**src/rtl/mc_ctrl.sv**
```systemverilog
// Multi-cycle MIPS-style main controller: state register, memory-wait timeout, decoded strobes.
// Optional JUMP_EN adds the JUMP state for opcode 6'h02; otherwise that opcode is illegal.
module mc_ctrl #(
  parameter int unsigned MEM_TIMEOUT = 16
) (
  input  logic       clk,
  input  logic       rst,
  input  logic [5:0] Op,
  input  logic       mem_ready,
  output logic       PCWrite,
  output logic       PCWriteCond,
  output logic       IorD,
  output logic       MemRead,
  output logic       MemWrite,
  output logic       IRWrite,
  output logic       MemtoReg,
  output logic       RegDst,
  output logic       RegWrite,
  output logic       ALUSrcA,
  output logic [1:0] ALUSrcB,
  output logic [1:0] PCSource,
  output logic [1:0] ALUOp,
  output logic       illegal,
  output logic       timeout,
  output logic [3:0] state
);

  localparam logic [5:0] OpRtype = 6'h00;
  localparam logic [5:0] OpLw    = 6'h23;
  localparam logic [5:0] OpSw    = 6'h2b;
  localparam logic [5:0] OpBeq   = 6'h04;
`ifdef JUMP_EN
  localparam logic [5:0] OpJ     = 6'h02;
`endif

  localparam logic [7:0] WaitLast = 8'(MEM_TIMEOUT - 1);

  typedef enum logic [3:0] {
    StFetch  = 4'd0,
    StDecode = 4'd1,
    StMemAdr = 4'd2,
    StMemRd  = 4'd3,
    StMemWb  = 4'd4,
    StMemWr  = 4'd5,
    StExec   = 4'd6,
    StRwb    = 4'd7,
    StBranch = 4'd8
`ifdef JUMP_EN
    , StJump = 4'd9
`endif
  } state_e;

  typedef struct packed {
    logic       pc_write;
    logic       pc_write_cond;
    logic       iord;
    logic       mem_read;
    logic       mem_write;
    logic       ir_write;
    logic       mem_to_reg;
    logic       reg_dst;
    logic       reg_write;
    logic       alu_src_a;
    logic [1:0] alu_src_b;
    logic [1:0] pc_source;
    logic [1:0] alu_op;
    logic       illegal;
    logic       timeout;
  } ctrl_t;

  state_e     state_q, state_d;
  logic [7:0] cnt_q, cnt_d;
  ctrl_t      ctrl;
  logic       expired;
  logic       waiting;
  logic       abort;

  always_comb begin
    ctrl    = '0;
    state_d = state_q;
    waiting = 1'b0;
    abort   = 1'b0;
    expired = !mem_ready && (cnt_q == WaitLast);

    case (state_q)
      StFetch: begin
        waiting        = 1'b1;
        ctrl.mem_read  = 1'b1;
        ctrl.alu_src_b = 2'b01;
        if (mem_ready) begin
          ctrl.ir_write = 1'b1;
          ctrl.pc_write = 1'b1;
          state_d       = StDecode;
        end else if (expired) begin
          abort   = 1'b1;
          state_d = StFetch;
        end
      end
      StDecode: begin
        ctrl.alu_src_b = 2'b11;
        case (Op)
          OpRtype:     state_d = StExec;
          OpLw, OpSw:  state_d = StMemAdr;
          OpBeq:       state_d = StBranch;
`ifdef JUMP_EN
          OpJ:         state_d = StJump;
`endif
          default: begin
            ctrl.illegal = 1'b1;
            state_d      = StFetch;
          end
        endcase
      end
      StMemAdr: begin
        ctrl.alu_src_a = 1'b1;
        ctrl.alu_src_b = 2'b10;
        // Op is looked at live here; anything but a load/store abandons the instruction.
        if (Op == OpLw)      state_d = StMemRd;
        else if (Op == OpSw) state_d = StMemWr;
        else                 state_d = StFetch;
      end
      StMemRd: begin
        waiting       = 1'b1;
        ctrl.iord     = 1'b1;
        ctrl.mem_read = 1'b1;
        if (mem_ready) begin
          state_d = StMemWb;
        end else if (expired) begin
          abort   = 1'b1;
          state_d = StFetch;
        end
      end
      StMemWb: begin
        ctrl.mem_to_reg = 1'b1;
        ctrl.reg_write  = 1'b1;
        state_d         = StFetch;
      end
      StMemWr: begin
        waiting        = 1'b1;
        ctrl.iord      = 1'b1;
        ctrl.mem_write = !expired;
        if (mem_ready) begin
          state_d = StFetch;
        end else if (expired) begin
          abort   = 1'b1;
          state_d = StFetch;
        end
      end
      StExec: begin
        ctrl.alu_src_a = 1'b1;
        ctrl.alu_op    = 2'b10;
        state_d        = StRwb;
      end
      StRwb: begin
        ctrl.reg_dst   = 1'b1;
        ctrl.reg_write = 1'b1;
        state_d        = StFetch;
      end
      StBranch: begin
        ctrl.alu_src_a     = 1'b1;
        ctrl.alu_op        = 2'b01;
        ctrl.pc_write_cond = 1'b1;
        ctrl.pc_source     = 2'b01;
        state_d            = StFetch;
      end
`ifdef JUMP_EN
      StJump: begin
        ctrl.pc_write  = 1'b1;
        ctrl.pc_source = 2'b10;
        state_d        = StFetch;
      end
`endif
      default: state_d = StFetch;
    endcase

    ctrl.timeout = abort;
    if (rst) ctrl = '0;

    // A timeout restarts the wait even though FETCH may be re-entered from FETCH.
    if (state_d != state_q || abort) cnt_d = '0;
    else if (waiting && !mem_ready)  cnt_d = cnt_q + 8'd1;
    else                             cnt_d = cnt_q;
  end

  always_ff @(posedge clk) begin
    if (rst) begin
      state_q <= StFetch;
      cnt_q   <= '0;
    end else begin
      state_q <= state_d;
      cnt_q   <= cnt_d;
    end
  end

  assign PCWrite     = ctrl.pc_write;
  assign PCWriteCond = ctrl.pc_write_cond;
  assign IorD        = ctrl.iord;
  assign MemRead     = ctrl.mem_read;
  assign MemWrite    = ctrl.mem_write;
  assign IRWrite     = ctrl.ir_write;
  assign MemtoReg    = ctrl.mem_to_reg;
  assign RegDst      = ctrl.reg_dst;
  assign RegWrite    = ctrl.reg_write;
  assign ALUSrcA     = ctrl.alu_src_a;
  assign ALUSrcB     = ctrl.alu_src_b;
  assign PCSource    = ctrl.pc_source;
  assign ALUOp       = ctrl.alu_op;
  assign illegal     = ctrl.illegal;
  assign timeout     = ctrl.timeout;
  assign state       = state_q;

endmodule

```
**config.mk**
```make
export PLATFORM = ihp-sg13g2
export DESIGN_NAME = mc_ctrl
export DESIGN_NICKNAME = d
export VERILOG_FILES = /design/src/rtl/mc_ctrl.sv
export SDC_FILE = /design/constraint.sdc
export NUM_CORES = 1
export LEC_CHECK = 0
export ABC_AREA = 1
export BUFFER_PORTS_ARGS = -buffer_cell sg13g2_buf_1
export CELL_PAD_IN_SITES_DETAIL_PLACEMENT = 0
export CELL_PAD_IN_SITES_GLOBAL_PLACEMENT = 1
export CORE_UTILIZATION = 36
export CTS_BUF_LIST = sg13g2_buf_2 sg13g2_buf_4 sg13g2_buf_8
export CTS_CLUSTER_DIAMETER = 200
export DETAILED_ROUTE_END_ITERATION = 7
export GPL_ROUTABILITY_DRIVEN = 0
export PLACE_DENSITY_LB_ADDON = 0.1
export SKIP_LAST_GASP = 1
export SLEW_MARGIN = 20
export SYNTH_ARGS = -nofsm -noshare
export SYNTH_HDL_FRONTEND = slang
export SYNTH_SLANG_ARGS = --single-unit
```
**constraint.sdc**
```tcl
create_clock -name clk -period 1.23 [get_ports clk]
set_clock_uncertainty 0.1 [all_clocks]
set_input_delay 0.0615 -clock clk [delete_from_list [all_inputs] [get_ports clk]]
set_output_delay 0.0615 -clock clk [all_outputs]
set_load 0.02 [all_outputs]
```
==> results.json, run 1 <==
{
  "status": "complete, but fails checks",
  "violations": "setup timing",
  "initial_utilization": 0.391,
  "ys_types": 24,
  "yosys.area.top_type_share": 0.341,
  "maxCapViolCount": 0,
  "numCtsBuffers": 3,
  "placeableCoreArea_um2": 4410,
  "synth_area_um2": 1730,
  "ant_nets": 0,
  "die_h_um": 104,
  "p_int_uw": 646,
  "rows": 17,
  "cts_hold_buf": 0,
  "worst_slew_pin_slew_ns": 0.238,
  "cp_data_arrival_time_ns": 1.21,
  "p_per_area_nw_per_um2": 297,
  "cts.clk_slew.worst_paths_ns": 0.08,
  "clkLatencyLatePin_ns": 0.17,
  "gr-usage-all-layers": 0.0568,
  "grt_max_degree": 9,
  "period_share": 1.04,
  "drc": 0,
  "clock_sinks": 12,
  "cts_tree": "done",
  "dieArea_um2": 10900,
  "antenna_found_initial": 0,
  "ys_ff_latch": 12,
  "ys_warn_count": 1,
  "n_fill_cell": 267,
  "rsz0062_at_grt": "true",
  "seqPwrFrac": 0.660,
  "tap_cells": 0,
  "drive_above_1_share": 0.267,
  "netSwitchingPower_uw": 163,
  "clockBufferDepth": 2,
  "h-tree-depth": 1,
  "period_minus_slack_ns": 1.27,
  "fp.dieW_um": 104,
  "yosysTopAreaCell": "dfrbpq_1",
  "finalSetupViolCount": 8,
  "endpoint_kind": "flop",
  "nets": 261,
  "port_buffers": 29,
  "syn-instance-count": 148,
  "required_ns": 1.17,
  "hold_path.class": "in2reg",
  "io_pins": 31,
  "combPwrFrac": 0.158,
  "num_vias": 1225,
  "root_buffer": "buf_2",
  "max_freq_ghz": 0.785,
  "fin_setup_tns_ns": -0.231,
  "worstPathMaxFanout": 8,
  "clkPwrFrac": 0.182,
  "drt_wl_total_um": 4360,
  "drv_fanout": 0,
  "worstSetupStartpointType": "flop",
  "total_power_uw": 809,
  "hold_violations": 0,
  "drtIter0Drc": 52,
  "slew_violations": 0,
  "globalRoute.totalOverflow": 0,
  "grt_pass1_wl_um": 7030,
  "seq_area_um2": 601,
  "ir_worst_vdd_mv": 4.85,
  "setup.worst_path.class": "reg2reg",
  "syn_area_per_cell_um2": 11.7,
  "syn_to_final_growth_pct": 57.7,
  "hpwl_um": 3340,
  "antenna_cells": 0,
  "synth_area_leaders": "dfrbpq_1, nor2_1, inv_1",
  "relSlewSlack": 0.905,
  "first_pass_iters": 4,
  "avgRoutedWirePerCell_um": 17.4,
  "hold_ws_ns": 0.0316,
  "grt_pass1_vias": 1229,
  "ys_seq_area_frac": 0.341,
  "power_leakage_nw": 113,
  "multi_input_area_um2": 1120,
  "p_sw_frac": 0.201,
  "avgViaCountPerCell": 4.88,
  "timing.final.ws_setup_ns": -0.0435
}
## critical path, cell delays in order, from the launching register on
cell and delay, ns:
dfrbpq_2 0.22, nor2_2 0.08, inv_2 0.05, nor2_2 0.11
nand3_1 0.14, nand3_1 0.09, nor3_2 0.05, nor2b_2 0.05
nand2_2 0.06, buf_8 0.10, nor3_2 0.08
## sequential cells by signal, indices dropped and copies added, names as in the netlist
signal  flops
cnt_q       8
state       4
## kinds of logic after synthesis
kind of cell,share of synthesized area
AND/OR/NAND/NOR,0.419
XOR/XNOR,0.0589
other,0.00841
buffers and inverters,0.101
flip-flops,0.341
AO/OA/AOI/OAI,0.0725
## worst paths after layout
kind	end	slack [ns]	depth (start not counted)	startpoint
hold reg to reg	cnt_q[5]	0.31	3	cnt_q[5]
setup reg to reg	cnt_q[5]	-0.04	10	state[3]
hold / removal	state[3]	0.03	4	Op[2]
setup / recovery	cnt_q[5]	-0.04	10	state[3]
## cells in the final DEF, fill, tap and decap left out
| cell type | count |
|---|---|
| buf_1 | 80 |
| inv_1 | 20 |
| buf_2 | 15 |
| nor2_1 | 14 |
| nand2_1 | 12 |
| nor3_2 | 12 |
| tiehi | 12 |
| nand3_1 | 10 |
| nand2_2 | 9 |
| nor2_2 | 8 |
| xnor2_1 | 7 |
| dfrbpq_2 | 7 |
| a21oi_1 | 6 |
| inv_2 | 5 |
| dfrbpq_1 | 5 |
| nand2b_1 | 4 |
| a21oi_2 | 4 |
| nor2b_2 | 3 |
| nor3_1 | 3 |
| nor2b_1 | 3 |
| nor4_2 | 2 |
| o21ai_1 | 2 |
| buf_8 | 2 |
| or2_1 | 1 |
| nor4_1 | 1 |
| nand3b_1 | 1 |
| a22oi_1 | 1 |
| and2_1 | 1 |
| tielo | 1 |
## area by class of cell
type | count | share of cell area
Clock buffer | 4 | 0.0133
Multi-Input combinational cell | 104 | 0.411
Sequential cell | 12 | 0.221
Tie cell | 13 | 0.0347
Inverter | 25 | 0.0533
Timing Repair Buffer | 93 | 0.267
## layer usage
layer	wire length, um	vias up	track usage
Metal5	0	-	0
Metal4	94	0	0
Metal3	1770	26	0.0784
Metal2	2500	535	0.160
Metal1	-	664	-
## synth_stat cells
cell type / instances
nand2b_1: 4
buf_1: 5
nor2_2: 2
nor3_1: 14
nor4_1: 3
nand2_1: 17
nand2_2: 4
and2_1: 1
xnor2_1: 7
nand3_1: 10
inv_2: 1
a21oi_1: 9
a22oi_1: 1
nand3b_1: 1
dfrbpq_1: 12
tielo: 1
nor2_1: 20
or2_1: 1
nor2b_1: 6
a21oi_2: 1
nor3_2: 1
o21ai_1: 2
inv_1: 24
tiehi: 1
## power groups by stage
stage          Sequential [mW]  Clock (mW)  Combinational, mW
2_1_floorplan            0.545           0             0.0573
3_3_place_gp             0.544           0             0.0986
3_5_place_dp             0.544           0             0.0987
4_1_cts                  0.533       0.155              0.120
5_1_grt                  0.532       0.170              0.141
6_report                 0.534       0.147              0.128
## stage by stage
step                worst slack [ns]  utilization  std cells  instance area [um^2]
global placement             -0.0511        0.518        223                  2290
floorplan                     0.0197            -        159                  1810
detailed placement            -0.111        0.518        223                  2290
global route                  -0.135        0.617        251                  2720
finish                       -0.0435        0.617        251                  2720
CTS                          -0.0301        0.584        242                  2570
## timing repair
item | 4_1_cts | 5_1_grt
gates resized for setup | 26 | 22
pin swaps | 10 | 9
setup buffers | 15 | 12
endpoints found under the setup margin | 10 | 16
No activity file was read; power rests on OpenSTA's default activity.
==> run 2, diff against run 1 <==
CORE_UTILIZATION = 41   (was 36)
CTS_BUF_LIST = default   (was sg13g2_buf_2 sg13g2_buf_4 sg13g2_buf_8)
clock period = 1.6 ns   (was 1.23 ns; I/O delays follow)
==> run 2 against run 1 <==
Compared with the run above:
- first-iteration DRC count increased by 35%
- global-route usage decreased by 0.55 points
- maximum frequency decreased by 11%
- non-clock buffer count decreased by 59
- worst setup slack improved by 0.21 ns
- worst hold slack improved by 0.088 ns
- critical path type unchanged
- sequential share of layout area increased by 6.3 points
- clock power decreased by 36%
- sequential power decreased by 23%
- sequential cell count unchanged
- the run now ends clean
==> results.json, run 2 (synthesis results as in run 1) <==
{
  "status": "completed",
  "drtIter0Drc": 70,
  "rsz0062_at_grt": "false",
  "nets": 202,
  "port_buffers": 29,
  "dieArea_um2": 9980,
  "cts_tree": "done",
  "top_register": "cnt_q",
  "layoutNonFillerInstCount": 191,
  "num_vias": 987,
  "drt_wl_total_um": 3460,
  "root_buffer": "buf_2",
  "hold_violations": 0,
  "io_pins": 31,
  "avgViaCountPerCell": 5.17,
  "cp_data_arrival_time_ns": 1.36,
  "power_leakage_nw": 116,
  "relSlewSlack": 0.896,
  "hold_path.class": "in2reg",
  "clkPwrFrac": 0.164,
  "layout_common_cells": "buf_1, inv_1, nor2_1",
  "tap_cells": 0,
  "antenna_found_initial": 0,
  "drc": 0,
  "combPwrFrac": 0.127,
  "n_fill_cell": 251,
  "setup.worst_path.class": "reg2reg",
  "p_int_uw": 472,
  "cts.clk_slew.worst_paths_ns": 0.07,
  "grt_pass1_wl_um": 5630,
  "gr-usage-all-layers": 0.0513,
  "die_h_um": 99.9,
  "h-tree-depth": 1,
  "hold_ws_ns": 0.119,
  "max_freq_ghz": 0.697,
  "grt_max_degree": 9,
  "netSwitchingPower_uw": 105,
  "clkLatencyLatePin_ns": 0.16,
  "globalRoute.totalOverflow": 0,
  "worstSetupStartpointType": "flop",
  "finalSetupViolCount": 0,
  "ant_nets": 0,
  "p_sw_frac": 0.182,
  "maxCapViolCount": 0,
  "final_common_cell": "buf_1",
  "ir_worst_vdd_mv": 4.06,
  "period_share": 0.896,
  "antenna_cells": 0,
  "placeableCoreArea_um2": 3890,
  "rows": 16,
  "worstPathMaxFanout": 8,
  "clock_sinks": 12,
  "first_pass_iters": 4,
  "grt_pass1_vias": 977,
  "r2r_slack_ns": 0.17,
  "initial_utilization": 0.444,
  "worst_slew_pin_slew_ns": 0.262,
  "syn_to_final_growth_pct": 20.1,
  "dp.cells": 184,
  "avgRoutedWirePerCell_um": 18.1,
  "required_ns": 1.53,
  "hpwl_um": 2920,
  "period_minus_slack_ns": 1.43,
  "clockBufferDepth": 2,
  "slew_violations": 0,
  "drive_above_1_share": 0.0733,
  "p_per_area_nw_per_um2": 279,
  "numCtsBuffers": 3,
  "endpoint_kind": "flop",
  "timing.final.ws_setup_ns": 0.166,
  "fin_setup_tns_ns": 0,
  "place_ws_ns": 0.0992,
  "post-route-util": 0.533,
  "fp.dieW_um": 99.9,
  "seqPwrFrac": 0.709,
  "drv_fanout": 0,
  "largest_reg_flops": 8
}
run 2: cell types whose count changed in the layout (fill, tap and decap cells not counted), sizes merged:
cell         delta
buf            -61
dlygate4sd3     +1
run 2: layout make-up:
type | instances | area, um^2 | share of cell area
Clock buffer | 3 | 27.2 | 0.0131
Inverter | 25 | 138 | 0.0665
Multi-Input combinational cell | 104 | 953 | 0.460
Sequential cell | 12 | 588 | 0.284
Tie cell | 13 | 94.3 | 0.0455
Timing Repair Buffer | 34 | 272 | 0.131
run 2: worst max-delay path: stages, from the launching register on:
cell and delay, ns:
dfrbpq_1 0.24, inv_1 0.07, nand2_1 0.06, nand2b_1 0.12, nand3_1 0.13, nand2_1 0.08
nand2_1 0.06, nor2b_1 0.08, nor2b_1 0.14, nand2_2 0.13, nor3_1 0.11
run 2: worst paths after layout:
kind         cells after the start  endpoint  startpoint
max reg2reg                     10  cnt_q[6]    state[1]
min                              6  state[3]       Op[4]
max                             10  cnt_q[6]    state[1]
min reg2reg                      2  cnt_q[2]    cnt_q[2]
run 2: metal layers:
| metal | GRT usage | wire length (um) | share of wire | vias up |
|---|---|---|---|---|
| Metal3 | 0.0753 | 1520 | 0.44 | 22 |
| Metal5 | 0 | 0 | 0 | - |
| Metal1 | - | - | - | 548 |
| Metal4 | 0.00200 | 133 | 0.038 | 0 |
| Metal2 | 0.136 | 1810 | 0.52 | 417 |
run 2: metrics by stage:
stage	power (mW)	area, um^2
after CTS	0.575	2030
after global placement	0.482	1990
final	0.578	2070
after detailed placement	0.482	1990
after floorplan	0.462	1810
after global routing	0.605	2070
run 2: power by group through the flow:
stage | clock network, mW | logic, mW | registers [mW]
floorplan | 0 | 0.0440 | 0.418
global placement | 0 | 0.0644 | 0.417
detailed placement | 0 | 0.0650 | 0.417
CTS | 0.0996 | 0.0664 | 0.409
global route | 0.114 | 0.0825 | 0.408
finish | 0.0945 | 0.0735 | 0.410
run 2: timing repair:
item / 4_1_cts / 5_1_grt
resized for setup: 0 / 1
setup buffers: 0 / 3
hold buffers: 1 / 0
setup endpoints to repair: 0 / 8
hold endpoints to repair: 1 / 0
==> run 3, diff against run 2 <==
==> constraint.sdc (replaced) <==
create_clock -name clk -period 1.6 [get_ports clk]
set_clock_uncertainty 0.1 [all_clocks]
set_input_delay 0.32 -clock clk [delete_from_list [all_inputs] [get_ports clk]]
set_output_delay 0.32 -clock clk [all_outputs]
set_load 0.02 [all_outputs]
==> run 3 against run 2 <==
Compared with the run above:
- global-route usage is essentially flat
- register-to-register slack is essentially flat
- final cell count grew 1.0%
- maximum frequency shrank 1.6%
- sequential share of layout area grew 0.18 points
- sequential power is essentially flat
- sequential cell count is the same
- worst setup slack lost 0.023 ns
- core utilization is the same
- clock power shrank 1%
- non-clock buffer count grew 2
==> results.json, run 3 (synthesis results as in run 1) <==
{
  "layout_common_cells": "buf_1, inv_1, nor2_1",
  "antenna_cells": 0,
  "r2r_end": "cnt_q[2]",
  "port_buffers": 29,
  "finalSetupViolCount": 0,
  "clock_sinks": 12,
  "status": "completed",
  "avgViaCountPerCell": 5.22,
  "crit-reg2reg-launch": "state[3]",
  "period_minus_slack_ns": 1.46,
  "grt_pass1_vias": 951,
  "layoutNonFillerInstCount": 193,
  "period_share": 0.910,
  "hold_violations": 0,
  "nets": 204,
  "grt_max_degree": 9,
  "power_leakage_nw": 115,
  "fp.dieW_um": 99.9,
  "root_buffer": "buf_2",
  "relSlewSlack": 0.896,
  "io_pins": 31,
  "drtIter0Drc": 32,
  "syn_to_final_growth_pct": 20.1,
  "final_common_cell": "buf_1",
  "top_register": "cnt_q",
  "cts.clk_slew.worst_paths_ns": 0.06,
  "worst_slew_pin_slew_ns": 0.260,
  "p_per_area_nw_per_um2": 276,
  "setup.worst_path.class": "reg2out",
  "metal3_length_um": 1490,
  "slew_violations": 0,
  "largest_reg_flops": 8,
  "ir_worst_vdd_mv": 2.10,
  "initial_utilization": 0.444,
  "cts_hold_buf": 0,
  "num_vias": 1007,
  "holdPathEnd": "state[3]",
  "clkLatencyLatePin_ns": 0.16,
  "avgRoutedWirePerCell_um": 17.8,
  "drv_fanout": 0,
  "globalRoute.totalOverflow": 0,
  "max_freq_ghz": 0.686,
  "wl_metal2_um": 1920,
  "hpwl_um": 2950,
  "fin_setup_tns_ns": 0,
  "gr-usage-all-layers": 0.0515,
  "dieArea_um2": 9980,
  "reg2reg_depth": 10,
  "dp.cells": 186,
  "ant_nets": 0,
  "die_h_um": 99.9,
  "worstSetupStartpointType": "flop",
  "grt_pass1_wl_um": 5560,
  "h-tree-depth": 1,
  "clockBufferDepth": 2,
  "hold_path.class": "in2reg",
  "post-route-util": 0.533,
  "rsz0062_at_grt": "true",
  "drc": 0,
  "antenna_found_initial": 0,
  "required_ns": 1.18,
  "numCtsBuffers": 3,
  "placeableCoreArea_um2": 3890,
  "first_pass_iters": 4,
  "holdCritStartpoint": "Op[2]",
  "cp_data_arrival_time_ns": 1.04,
  "drt_wl_total_um": 3440,
  "tap_cells": 0,
  "holdPathStages": 3,
  "rows": 16,
  "drive_above_1_share": 0.0881,
  "wl_metal4_um": 28,
  "endpoint_kind": "output port",
  "worstPathMaxFanout": 5,
  "r2r_slack_ns": 0.18,
  "cts_tree": "done",
  "maxCapViolCount": 0
}
-- run 3: changes by cell type in the layout (fill, tap and decap cells not counted), sizes merged --
cell         previous run  this run
buf                    36        39
dlygate4sd3             1         0
-- run 3: layout make-up --
| class | instances | area, um^2 |
|---|---|---|
| multi-input cells | 104 | 958 |
| clock buffers | 3 | 27.2 |
| fillers | 256 | 1820 |
| flip-flops and latches | 12 | 591 |
| repair buffers | 36 | 263 |
| tie cells | 13 | 94.3 |
| inverters | 25 | 138 |
-- run 3: metal layers --
layer   GRT usage  part of all wire  up-vias
Metal2      0.144              0.56      449
Metal4          0            0.0081        0
Metal1          -                 -      550
Metal3     0.0715              0.43        8
Metal5          0                 0        -
-- run 3: timing repair --
item | 4_1_cts | 5_1_grt
setup buffers | 0 | 4
endpoints found under the setup margin | 0 | 7
hold endpoints to repair | 0 | 0
gates resized for setup | 0 | 5
-- run 3: critical path: stages, from the launching register on --
cell	delay [ns]
dfrbpq_1	0.22
nor2_1	0.10
inv_1	0.07
nor4_1	0.21
inv_1	0.07
o21ai_1	0.05
buf_1	0.14
-- run 3: per-stage QoR --
| stage | total power, mW | cell area, um^2 | setup slack, ns | hold WS [ns] |
|---|---|---|---|---|
| after global placement | 0.483 | 2000 | 0.0625 | 0.236 |
| after detailed placement | 0.483 | 2000 | 0.0243 | 0.247 |
| final | 0.571 | 2070 | 0.143 | 0.235 |
| after CTS | 0.575 | 2030 | 0.0596 | 0.229 |
| after floorplan | 0.462 | 1810 | 0.183 | 0.216 |
| after global routing | 0.596 | 2070 | -0.0252 | 0.230 |
-- run 3: report_power, final --
group          switching (mW)  internal [mW]
clock network          0.0560         0.0375
registers             0.00242          0.408
logic                  0.0453         0.0223
total                   0.104          0.468
-- run 3: worst max-delay path by stage --
stage | from | slack (ns) | endpoint | depth (start not counted)
2_1_floorplan | state[1] | 0.18 | ALUOp[0] | 4
5_1_grt | state[3] | -0.03 | cnt_q[2] | 10
4_1_cts | state[2] | 0.06 | timeout | 7
3_5_place_dp | mem_ready | 0.02 | cnt_q[2] | 10
3_3_place_gp | mem_ready | 0.06 | cnt_q[6] | 10
6_report | state[0] | 0.14 | ALUSrcA | 6
